$ cat src/rtl/time_set_ctrl.sv
// Clock/time-of-day register set with a mode button that walks through the
// hour/minute/second edit fields. Editing supports single steps, auto-repeat and a tick-based timeout.
module time_set_ctrl #(
  parameter int HOLD_CYC      = 500,
  parameter int REP_CYC       = 100,  // must not exceed HOLD_CYC
  parameter int TIMEOUT_TICKS = 10
) (
  input  logic       clk,
  input  logic       rst,
  input  logic       tick,
  input  logic       btn_mode,
  input  logic       btn_inc,
  input  logic       btn_dec,
  output logic [6:0] h,
  output logic [6:0] m,
  output logic [6:0] s,
  output logic       editing,
  output logic [1:0] field
);

  typedef enum logic [1:0] {RUN = 2'd0, SET_H = 2'd1, SET_M = 2'd2, SET_S = 2'd3} state_t;

  localparam int HW = (HOLD_CYC > 1) ? $clog2(HOLD_CYC + 1) : 1;
  localparam int TW = (TIMEOUT_TICKS > 1) ? $clog2(TIMEOUT_TICKS + 1) : 1;
  localparam logic [HW-1:0] HOLD_MAX   = HW'(HOLD_CYC);
  localparam logic [HW-1:0] REP_RELOAD = HW'(HOLD_CYC - REP_CYC + 1);
  localparam logic [TW-1:0] TO_LAST    = TW'(TIMEOUT_TICKS - 1);

  state_t          r_state;
  logic            r_editing;
  logic [6:0]      r_h, r_m, r_s;
  logic [HW-1:0]   r_hold;
  logic [TW-1:0]   r_to;
  logic            r_prev_mode, r_prev_inc, r_prev_dec;
  logic            r_arm_mode, r_arm_inc, r_arm_dec;

  // A button held through reset stays disarmed until it has been seen released.
  logic w_edge_mode, w_edge_inc, w_edge_dec, w_single, w_rep, w_step, w_btn_evt;
  assign w_edge_mode = btn_mode & ~r_prev_mode & r_arm_mode;
  assign w_edge_inc  = btn_inc  & ~r_prev_inc  & r_arm_inc;
  assign w_edge_dec  = btn_dec  & ~r_prev_dec  & r_arm_dec;
  assign w_single    = btn_inc ^ btn_dec;
  assign w_rep       = w_single & ~w_edge_inc & ~w_edge_dec & (r_hold == HOLD_MAX);
  assign w_step      = w_single & (w_edge_inc | w_edge_dec | w_rep);
  assign w_btn_evt   = w_edge_inc | w_edge_dec | w_rep;

  function automatic logic [6:0] step_val(input logic [6:0] v, input logic [6:0] max_v,
                                          input logic up);
    if (up) return (v == max_v) ? 7'd0 : v + 7'd1;
    else    return (v == 7'd0) ? max_v : v - 7'd1;
  endfunction

  // NOTE: all state lives in one clocked block with non-blocking updates, so later
  // assignments in the same cycle (e.g. a timeout clearing r_hold) simply win.
  always_ff @(posedge clk) begin
    if (rst) begin
      r_state     <= RUN;
      r_editing   <= 1'b0;
      r_h         <= 7'd0;
      r_m         <= 7'd0;
      r_s         <= 7'd0;
      r_hold      <= '0;
      r_to        <= '0;
      r_prev_mode <= 1'b0;
      r_prev_inc  <= 1'b0;
      r_prev_dec  <= 1'b0;
      r_arm_mode  <= ~btn_mode;
      r_arm_inc   <= ~btn_inc;
      r_arm_dec   <= ~btn_dec;
    end else begin
      r_prev_mode <= btn_mode;
      r_prev_inc  <= btn_inc;
      r_prev_dec  <= btn_dec;
      r_arm_mode  <= r_arm_mode | ~btn_mode;
      r_arm_inc   <= r_arm_inc  | ~btn_inc;
      r_arm_dec   <= r_arm_dec  | ~btn_dec;

      if (r_state == RUN) begin
        r_hold <= '0;
        r_to   <= '0;
        if (w_edge_mode) begin
          r_state   <= SET_H;
          r_editing <= 1'b1;
        end else if (tick) begin
          if (r_s == 7'd59) begin
            r_s <= 7'd0;
            if (r_m == 7'd59) begin
              r_m <= 7'd0;
              r_h <= (r_h == 7'd23) ? 7'd0 : r_h + 7'd1;
            end else begin
              r_m <= r_m + 7'd1;
            end
          end else begin
            r_s <= r_s + 7'd1;
          end
        end
      end else if (w_edge_mode) begin
        r_hold <= '0;
        r_to   <= '0;
        case (r_state)
          SET_H:   r_state <= SET_M;
          SET_M:   r_state <= SET_S;
          default: begin
            r_state   <= RUN;
            r_editing <= 1'b0;
          end
        endcase
      end else begin
        // r_hold == 0 means no repeat run is active; a run only starts on a clean edge.
        if (!w_single)                    r_hold <= '0;
        else if (w_edge_inc | w_edge_dec) r_hold <= HW'(1);
        else if (r_hold == '0)            r_hold <= '0;
        else if (r_hold == HOLD_MAX)      r_hold <= REP_RELOAD;
        else                              r_hold <= r_hold + HW'(1);

        if (w_step) begin
          case (r_state)
            SET_H:   r_h <= step_val(r_h, 7'd23, btn_inc);
            SET_M:   r_m <= step_val(r_m, 7'd59, btn_inc);
            default: r_s <= step_val(r_s, 7'd59, btn_inc);
          endcase
        end

        if (w_btn_evt) begin
          r_to <= '0;
        end else if (tick) begin
          if (r_to == TO_LAST) begin
            r_state   <= RUN;
            r_editing <= 1'b0;
            r_hold    <= '0;
            r_to      <= '0;
          end else begin
            r_to <= r_to + TW'(1);
          end
        end
      end
    end
  end

  assign h       = r_h;
  assign m       = r_m;
  assign s       = r_s;
  assign editing = r_editing;
  assign field   = r_state;

endmodule

$ cat config.mk
export PLATFORM = ihp-sg13g2
export DESIGN_NAME = time_set_ctrl
export DESIGN_NICKNAME = d
export VERILOG_FILES = /design/src/rtl/time_set_ctrl.sv
export SDC_FILE = /design/constraint.sdc
export NUM_CORES = 1
export LEC_CHECK = 0
export ABC_AREA = 1
export BUFFER_PORTS_ARGS = -buffer_cell sg13g2_buf_2
export CAP_MARGIN = 30
export CORE_MARGIN = 22
export CORE_UTILIZATION = 25
export CTS_CLUSTER_SIZE = 6
export DETAILED_ROUTE_END_ITERATION = 16
export PLACE_DENSITY_LB_ADDON = 0.08
export SYNTH_ARGS = -nofsm -noshare
export SYNTH_HDL_FRONTEND = slang
export SYNTH_SLANG_ARGS = --single-unit
$ cat constraint.sdc
create_clock -name clk -period 3.6 [get_ports clk]
set_input_delay 0.9 -clock clk [delete_from_list [all_inputs] [get_ports clk]]
set_output_delay 0.9 -clock clk [all_outputs]
set_load 0.02 [all_outputs]
==> results of run 1 <==
-- cells by family after synthesis --
kind of cell,count (synthesis),synth area share
other,1,0.00147
buffers and inverters,65,0.0783
and+or+nand+nor,216,0.359
AOI/OAI and AO/OA,43,0.0842
DFF,43,0.427
xor gates and xnor gates,17,0.0500
-- sequential cells by signal, summed over array words and instances (netlist names) --
name / cells
editing: 1
field: 2
h: 7
m: 7
r_arm_dec: 1
r_arm_inc: 1
r_arm_mode: 1
r_hold: 9
r_prev_dec: 1
r_prev_inc: 1
r_prev_mode: 1
r_to: 4
s: 7
-- cell type report --
class | count | area, um^2
Fill cell | 1365 | 13400
Multi-Input combinational cell | 276 | 2430
Sequential cell | 43 | 2110
Inverter | 58 | 318
Timing Repair Buffer | 36 | 314
Tie cell | 43 | 312
Clock buffer | 9 | 212
Clock inverter | 5 | 27.2
-- power by group through the flow --
| stage | Clock [mW] | Combinational [mW] | Sequential (mW) |
|---|---|---|---|
| after global routing | 0.363 | 0.144 | 0.682 |
| after global placement | 0 | 0.128 | 0.687 |
| after floorplan | 0 | 0.0864 | 0.691 |
| final | 0.322 | 0.126 | 0.680 |
| after CTS | 0.341 | 0.128 | 0.681 |
| after detailed placement | 0 | 0.127 | 0.687 |
-- worst max-delay path, delay by kind of cell --
family / cells / cell delay [ps]
buffers and inverters: 1 / 70
XOR/XNOR: 1 / 150
AO/OA/AOI/OAI: 1 / 190
AND/OR/NAND/NOR: 8 / 1070
-- per-layer routing --
| metal | vias up | routed length, um |
|---|---|---|
| Metal1 | 1379 | - |
| Metal2 | 1075 | 4860 |
| Metal3 | 14 | 4500 |
| Metal4 | 0 | 48 |
| Metal5 | - | 0 |
-- metrics by stage --
step	setup WS, ps	area [um^2]	hold WS (ps)	power (mW)
global placement	1100	5480	298	0.815
finish	1260	5720	298	1.13
global route	1090	5720	332	1.19
CTS	1260	5720	309	1.15
detailed placement	1070	5480	298	0.815
floorplan	1640	5240	270	0.778
-- layout by cell type (no fill, tap or decap) --
cell,netlist,routed
a21o_1,2,2
a21oi_1,23,23
a21oi_2,1,1
a221oi_1,1,1
a22oi_1,4,4
and2_1,2,2
and3_1,1,1
buf_1,3,7
buf_2,2,29
buf_8,0,9
dfrbpq_1,43,43
inv_1,57,62
inv_2,1,1
nand2_1,62,62
nand2_2,12,12
nand2b_1,3,3
nand3_1,16,16
nand3b_1,1,1
nand4_1,9,9
nor2_1,72,72
nor2_2,2,2
nor2b_1,11,11
nor2b_2,1,1
nor3_1,23,23
nor4_1,1,1
o21ai_1,12,12
tiehi,1,43
xnor2_1,13,13
xor2_1,4,4
-- worst max path at each step --
| stage | to | cells past startpoint |
|---|---|---|
| 2_1_floorplan | m[2]$_SDFFE_PP0P_ | 11 |
| 3_3_place_gp | m[0]$_SDFFE_PP0P_ | 11 |
| 3_5_place_dp | m[4]$_SDFFE_PP0P_ | 11 |
| 4_1_cts | m[5]$_SDFFE_PP0P_ | 11 |
| 5_1_grt | m[5]$_SDFFE_PP0P_ | 11 |
| 6_report | m[5]$_SDFFE_PP0P_ | 11 |
==> impl_metrics.ini, run 1 <==
[floorplan]
fp.dieH_um = 184
core_region_area_um2 = 19100
die-area_um2 = 34000
tap_cells = 0
initial_utilization = 0.259
core.rowCount = 36
die_w_um = 184
num_io_pins = 30

[grt]
grtUsagemetal2 = 0.0943
grt_remaining_overflow = 0
first_global_vias = 2557
grt_max_degree = 9
grt_use_metal3 = 0.0696
grt_pass1_wl_mm = 15.6
grt_most_used_layer = Metal2
grt_use_total = 0.0403
grtUsagemetal4 = 0
antenna_found_initial = 0

[detailed_routing]
wl_mm = 9.40
viasPerCell = 5.25
ant_nets = 0
drt_pre_antenna_iters = 4
drt_iter0_drc = 79
post_drt_wl_per_cell_um = 20.0
vias = 2468
drc = 0

[min_path]
worstHoldPathCells = 2
min_to = r_arm_mode$_DFF_P_
min_from = r_arm_mode$_DFF_P_
hp-class = register to register

[clock_tree]
cts_tree = built
clockRootBuffer = buf_8
cts_resized = 0
clockBufferDepth = 2
cts_setup_buffers = 0
insertion_delay_ps = 170
htreeDepth = 3
cts.sinks = 43
path_clk_slew_ps = 30
numCtsBuffers = 9
hold_buffers = 0

[logic_synthesis]
synthCells = 385
synth_ff_type = dfrbpq_1
synthTopCellsByCount = 72 x nor2_1, 62 x nand2_1, 57 x inv_1
ys_seq_elements = 43
yosysSeqAreaShare = 0.427
ys.warnings.count = 1
synth_top_area_cell = dfrbpq_1
synth_area_um2 = 4930
synth_area_leaders = dfrbpq_1 43%, nor2_1 11%, nand2_1 9.1%
yosysTopAreaCellShare = 0.427
yosysUniqueCellTypes = 29
avgSynthCellArea_um2 = 12.8
yosysMostFrequentCell = nor2_1

[pwr]
internal_power_mw = 0.901
seq_power_share = 0.603
power_switching_mw = 0.227
powerDensity_nw_per_um2 = 197
swShare = 0.201
vdd_drop_max_mv = 6.57
p_clk_frac = 0.285
p_leak_nw = 837
p_comb_frac = 0.112

[timing]
fin_crit_ps = 2340
drv_slew = 0
fin_worst_skew_ps = 2.52
rsz0062_at_grt = no
fmax_ghz = 0.427
drv_fanout = 0
setup_tns_ps = 0
hold_violations = 0
worst_pin_slew_ps = 497
timing.max_slew.rel_slack = 0.802
setup_viol = 0
fin_crit_sh = 0.650

[critical_path]
cp.required_ps = 3650
cp_slowest_cell = nand3_1
crit-reg2reg-launch = r_hold[4]$_SDFF_PP0_
cp-start-kind = input port
critPathKind = input port to register
r2r-end = m[5]$_SDFFE_PP0P_
crit_start = btn_inc
cp_max_fo = 8
r2r_cells = 12
cp_cell_sequence = buf_2, xor2_1, nor2b_2, nand2_2, nand2_2, nand3_1, a21oi_2, nand3_1, nand2_2, nand2_1, nor2b_1
worstPathArrival_ps = 2390
worst_path_most_repeated_cell = nand2_2
slowest_delay_ps = 470
worst-r2r-setup-slack_ps = 1880
end_kind = register

[placed_design]
place.gp.congestion = 0.483
dp.cells = 456
dp_hpwl_mm = 7.49
port_buffers = 29

[finish]
nets = 473
antenna_cells = 0
syn_to_final_growth_pct = 16.0
stdcell_count = 470
drive_above_1_share = 0.117
fin_util = 0.300

[flow_run]
maxCapViolations = 0

[outcome]
status = finished clean
Note: power is estimated with default switching activity, not from simulation.
==> run 2: changes to the inputs <==
- clock period: 3.6 -> 2.4 ns (I/O delays scaled with it)
==> run 2 against run 1 <==
  * Critical path depth rose by 1
  * Die area unchanged
  * Clock skew about the same
  * Clock power is 50% higher
  * Hold slack improved by 1.1 ps
  * Total power rose by 50%
  * First-iteration DRC count shrank 28%
  * Count of clock-buffer cells in the layout is the same
  * Final area up 0.38%
  * Sequential power grew 50%
  * Combinational power grew 50%
  * Global-route usage up 0.076 points
  * Highest routed layer unchanged
==> impl_metrics.ini, run 2 (same netlist as run 1, synthesis figures left out) <==
[outcome]
status = finished clean

[grt]
antenna_found_initial = 0
grt_remaining_overflow = 0
grt_max_degree = 9
grt_pass1_wl_mm = 15.9
grt_use_total = 0.0411
first_global_vias = 2591

[detailed_routing]
wl_metal3_mm = 4.43
routed.top_layer = Metal4
drt-metal2-wl_mm = 5.13
drt_pre_antenna_iters = 4
post_drt_wl_per_cell_um = 20.4
vias = 2443
drc = 0
wl_mm = 9.63
viasPerCell = 5.16
ant_nets = 0
drt_iter0_drc = 57
wl_metal4_um = 73

[finish]
drive_above_1_share = 0.116
syn_to_final_growth_pct = 16.4
final_area_um2 = 5740
nets = 476
antenna_cells = 0
largest_register_ffs = 9
regMostFlops = r_hold
layout_common_cells = 72 x nor2_1, 62 x inv_1, 62 x nand2_1, 43 x dfrbpq_1, 43 x tiehi
layout_commonest_cell = nor2_1

[flow_run]
maxCapViolations = 0

[timing]
worst_pin_slew_ps = 266
fin_crit_sh = 0.784
drv_slew = 0
setup_viol = 0
setup_tns_ps = 0
hold_violations = 0
fmax_ghz = 0.532
rsz0062_at_grt = no
fin_crit_ps = 1880
finalHoldWorstSlack_ps = 300
fin_worst_skew_ps = 2.48
drv_fanout = 0
timing.max_slew.rel_slack = 0.894

[clock_tree]
path_clk_slew_ps = 30
cts.sinks = 43
numCtsBuffers = 9
htreeDepth = 3
cts_tree = built
clockRootBuffer = buf_8
clockBufferDepth = 2
cts_resized = 0
hold_buffers = 0
cts_setup_buffers = 0
insertion_delay_ps = 170

[critical_path]
cp_max_fo = 8
path_buf_inv = 2
slowest_delay_ps = 220
end_kind = register
critPathKind = input port to register
cp_slowest_cell = buf_1
cp_top_family = simple AND/OR/NAND/NOR gates
worst_path_most_repeated_cell = nand2_2
cp-start-kind = input port
worstPathArrival_ps = 1930
cp_cell_sequence = buf_2, xor2_1, nor2b_2, nand2_2, nand2_2, nand3_1, a21oi_2, nand3_1, buf_1, nand2_2, nand2_1, nor2b_1
worst-r2r-setup-slack_ps = 830
cp.required_ps = 2450

[floorplan]
die-area_um2 = 34000
core.rowCount = 36
num_io_pins = 30
die_w_um = 184
core_region_area_um2 = 19100
fp.dieH_um = 184
tap_cells = 0
initial_utilization = 0.259

[placed_design]
port_buffers = 29
dp_hpwl_mm = 7.66
place_area_um2 = 5500
place.gp.congestion = 0.481

[pwr]
powerDensity_nw_per_um2 = 295
p_comb_frac = 0.111
internal_power_mw = 1.35
swShare = 0.202
vdd_drop_max_mv = 22.8
seq_power_share = 0.603
p_total_mw = 1.69
p_leak_nw = 835
p_clk_frac = 0.286
power_switching_mw = 0.342

[min_path]
hp-class = register to register
[run 2: cell types whose count changed in the layout (fill, tap and decap cells not counted), sizes merged]
cell  delta
buf      +3
[run 2: layout make-up]
cell class                      instances  area, um^2
Clock inverter                          5        27.2
Sequential cell                        43        2110
Timing Repair Buffer                   39         336
Tie cell                               43         312
Fill cell                            1372       13300
Clock buffer                            9         212
Multi-Input combinational cell        276        2430
Inverter                               58         318
[run 2: worst paths after layout]
| kind | start | endpoint | depth (start not counted) |
|---|---|---|---|
| setup / recovery | btn_inc | m[1]$_SDFFE_PP0P_ | 12 |
| hold / removal | r_arm_mode$_DFF_P_ | r_arm_mode$_DFF_P_ | 2 |
| setup reg to reg | field[0]$_SDFFE_PP0P_ | r_hold[7]$_SDFF_PP0_ | 10 |
| hold reg to reg | r_arm_mode$_DFF_P_ | r_arm_mode$_DFF_P_ | 2 |
[run 2: routing by layer]
layer,GRT usage,vias up
Metal5,0,-
Metal4,0,0
Metal3,0.0683,11
Metal2,0.0995,1041
Metal1,-,1391
[run 2: through the flow]
| stage | worst slack, ps | util | std cells |
|---|---|---|---|
| finish | 519 | 0.301 | 473 |
| global route | 398 | 0.301 | 473 |
| CTS | 535 | 0.301 | 473 |
| detailed placement | 349 | 0.289 | 459 |
| global placement | 382 | 0.289 | 459 |
| floorplan | 745 | - | 427 |
[run 2: power groups by stage]
stage / registers (mW) / clock network (mW) / logic (mW)
global route: 1.02 / 0.533 / 0.218
CTS: 1.02 / 0.509 / 0.192
detailed placement: 1.03 / 0 / 0.191
finish: 1.02 / 0.484 / 0.189
floorplan: 1.04 / 0 / 0.130
global placement: 1.03 / 0 / 0.192
[run 2: worst register-to-register path: stages, from the launching register on]
cell and delay, ps:
dfrbpq_1 250, inv_1 110, nand2_1 110, inv_1 90
nor3_1 210, nand3_1 220, nor2_1 140, inv_1 130
nor2_1 80, o21ai_1 60, nand2_1 30
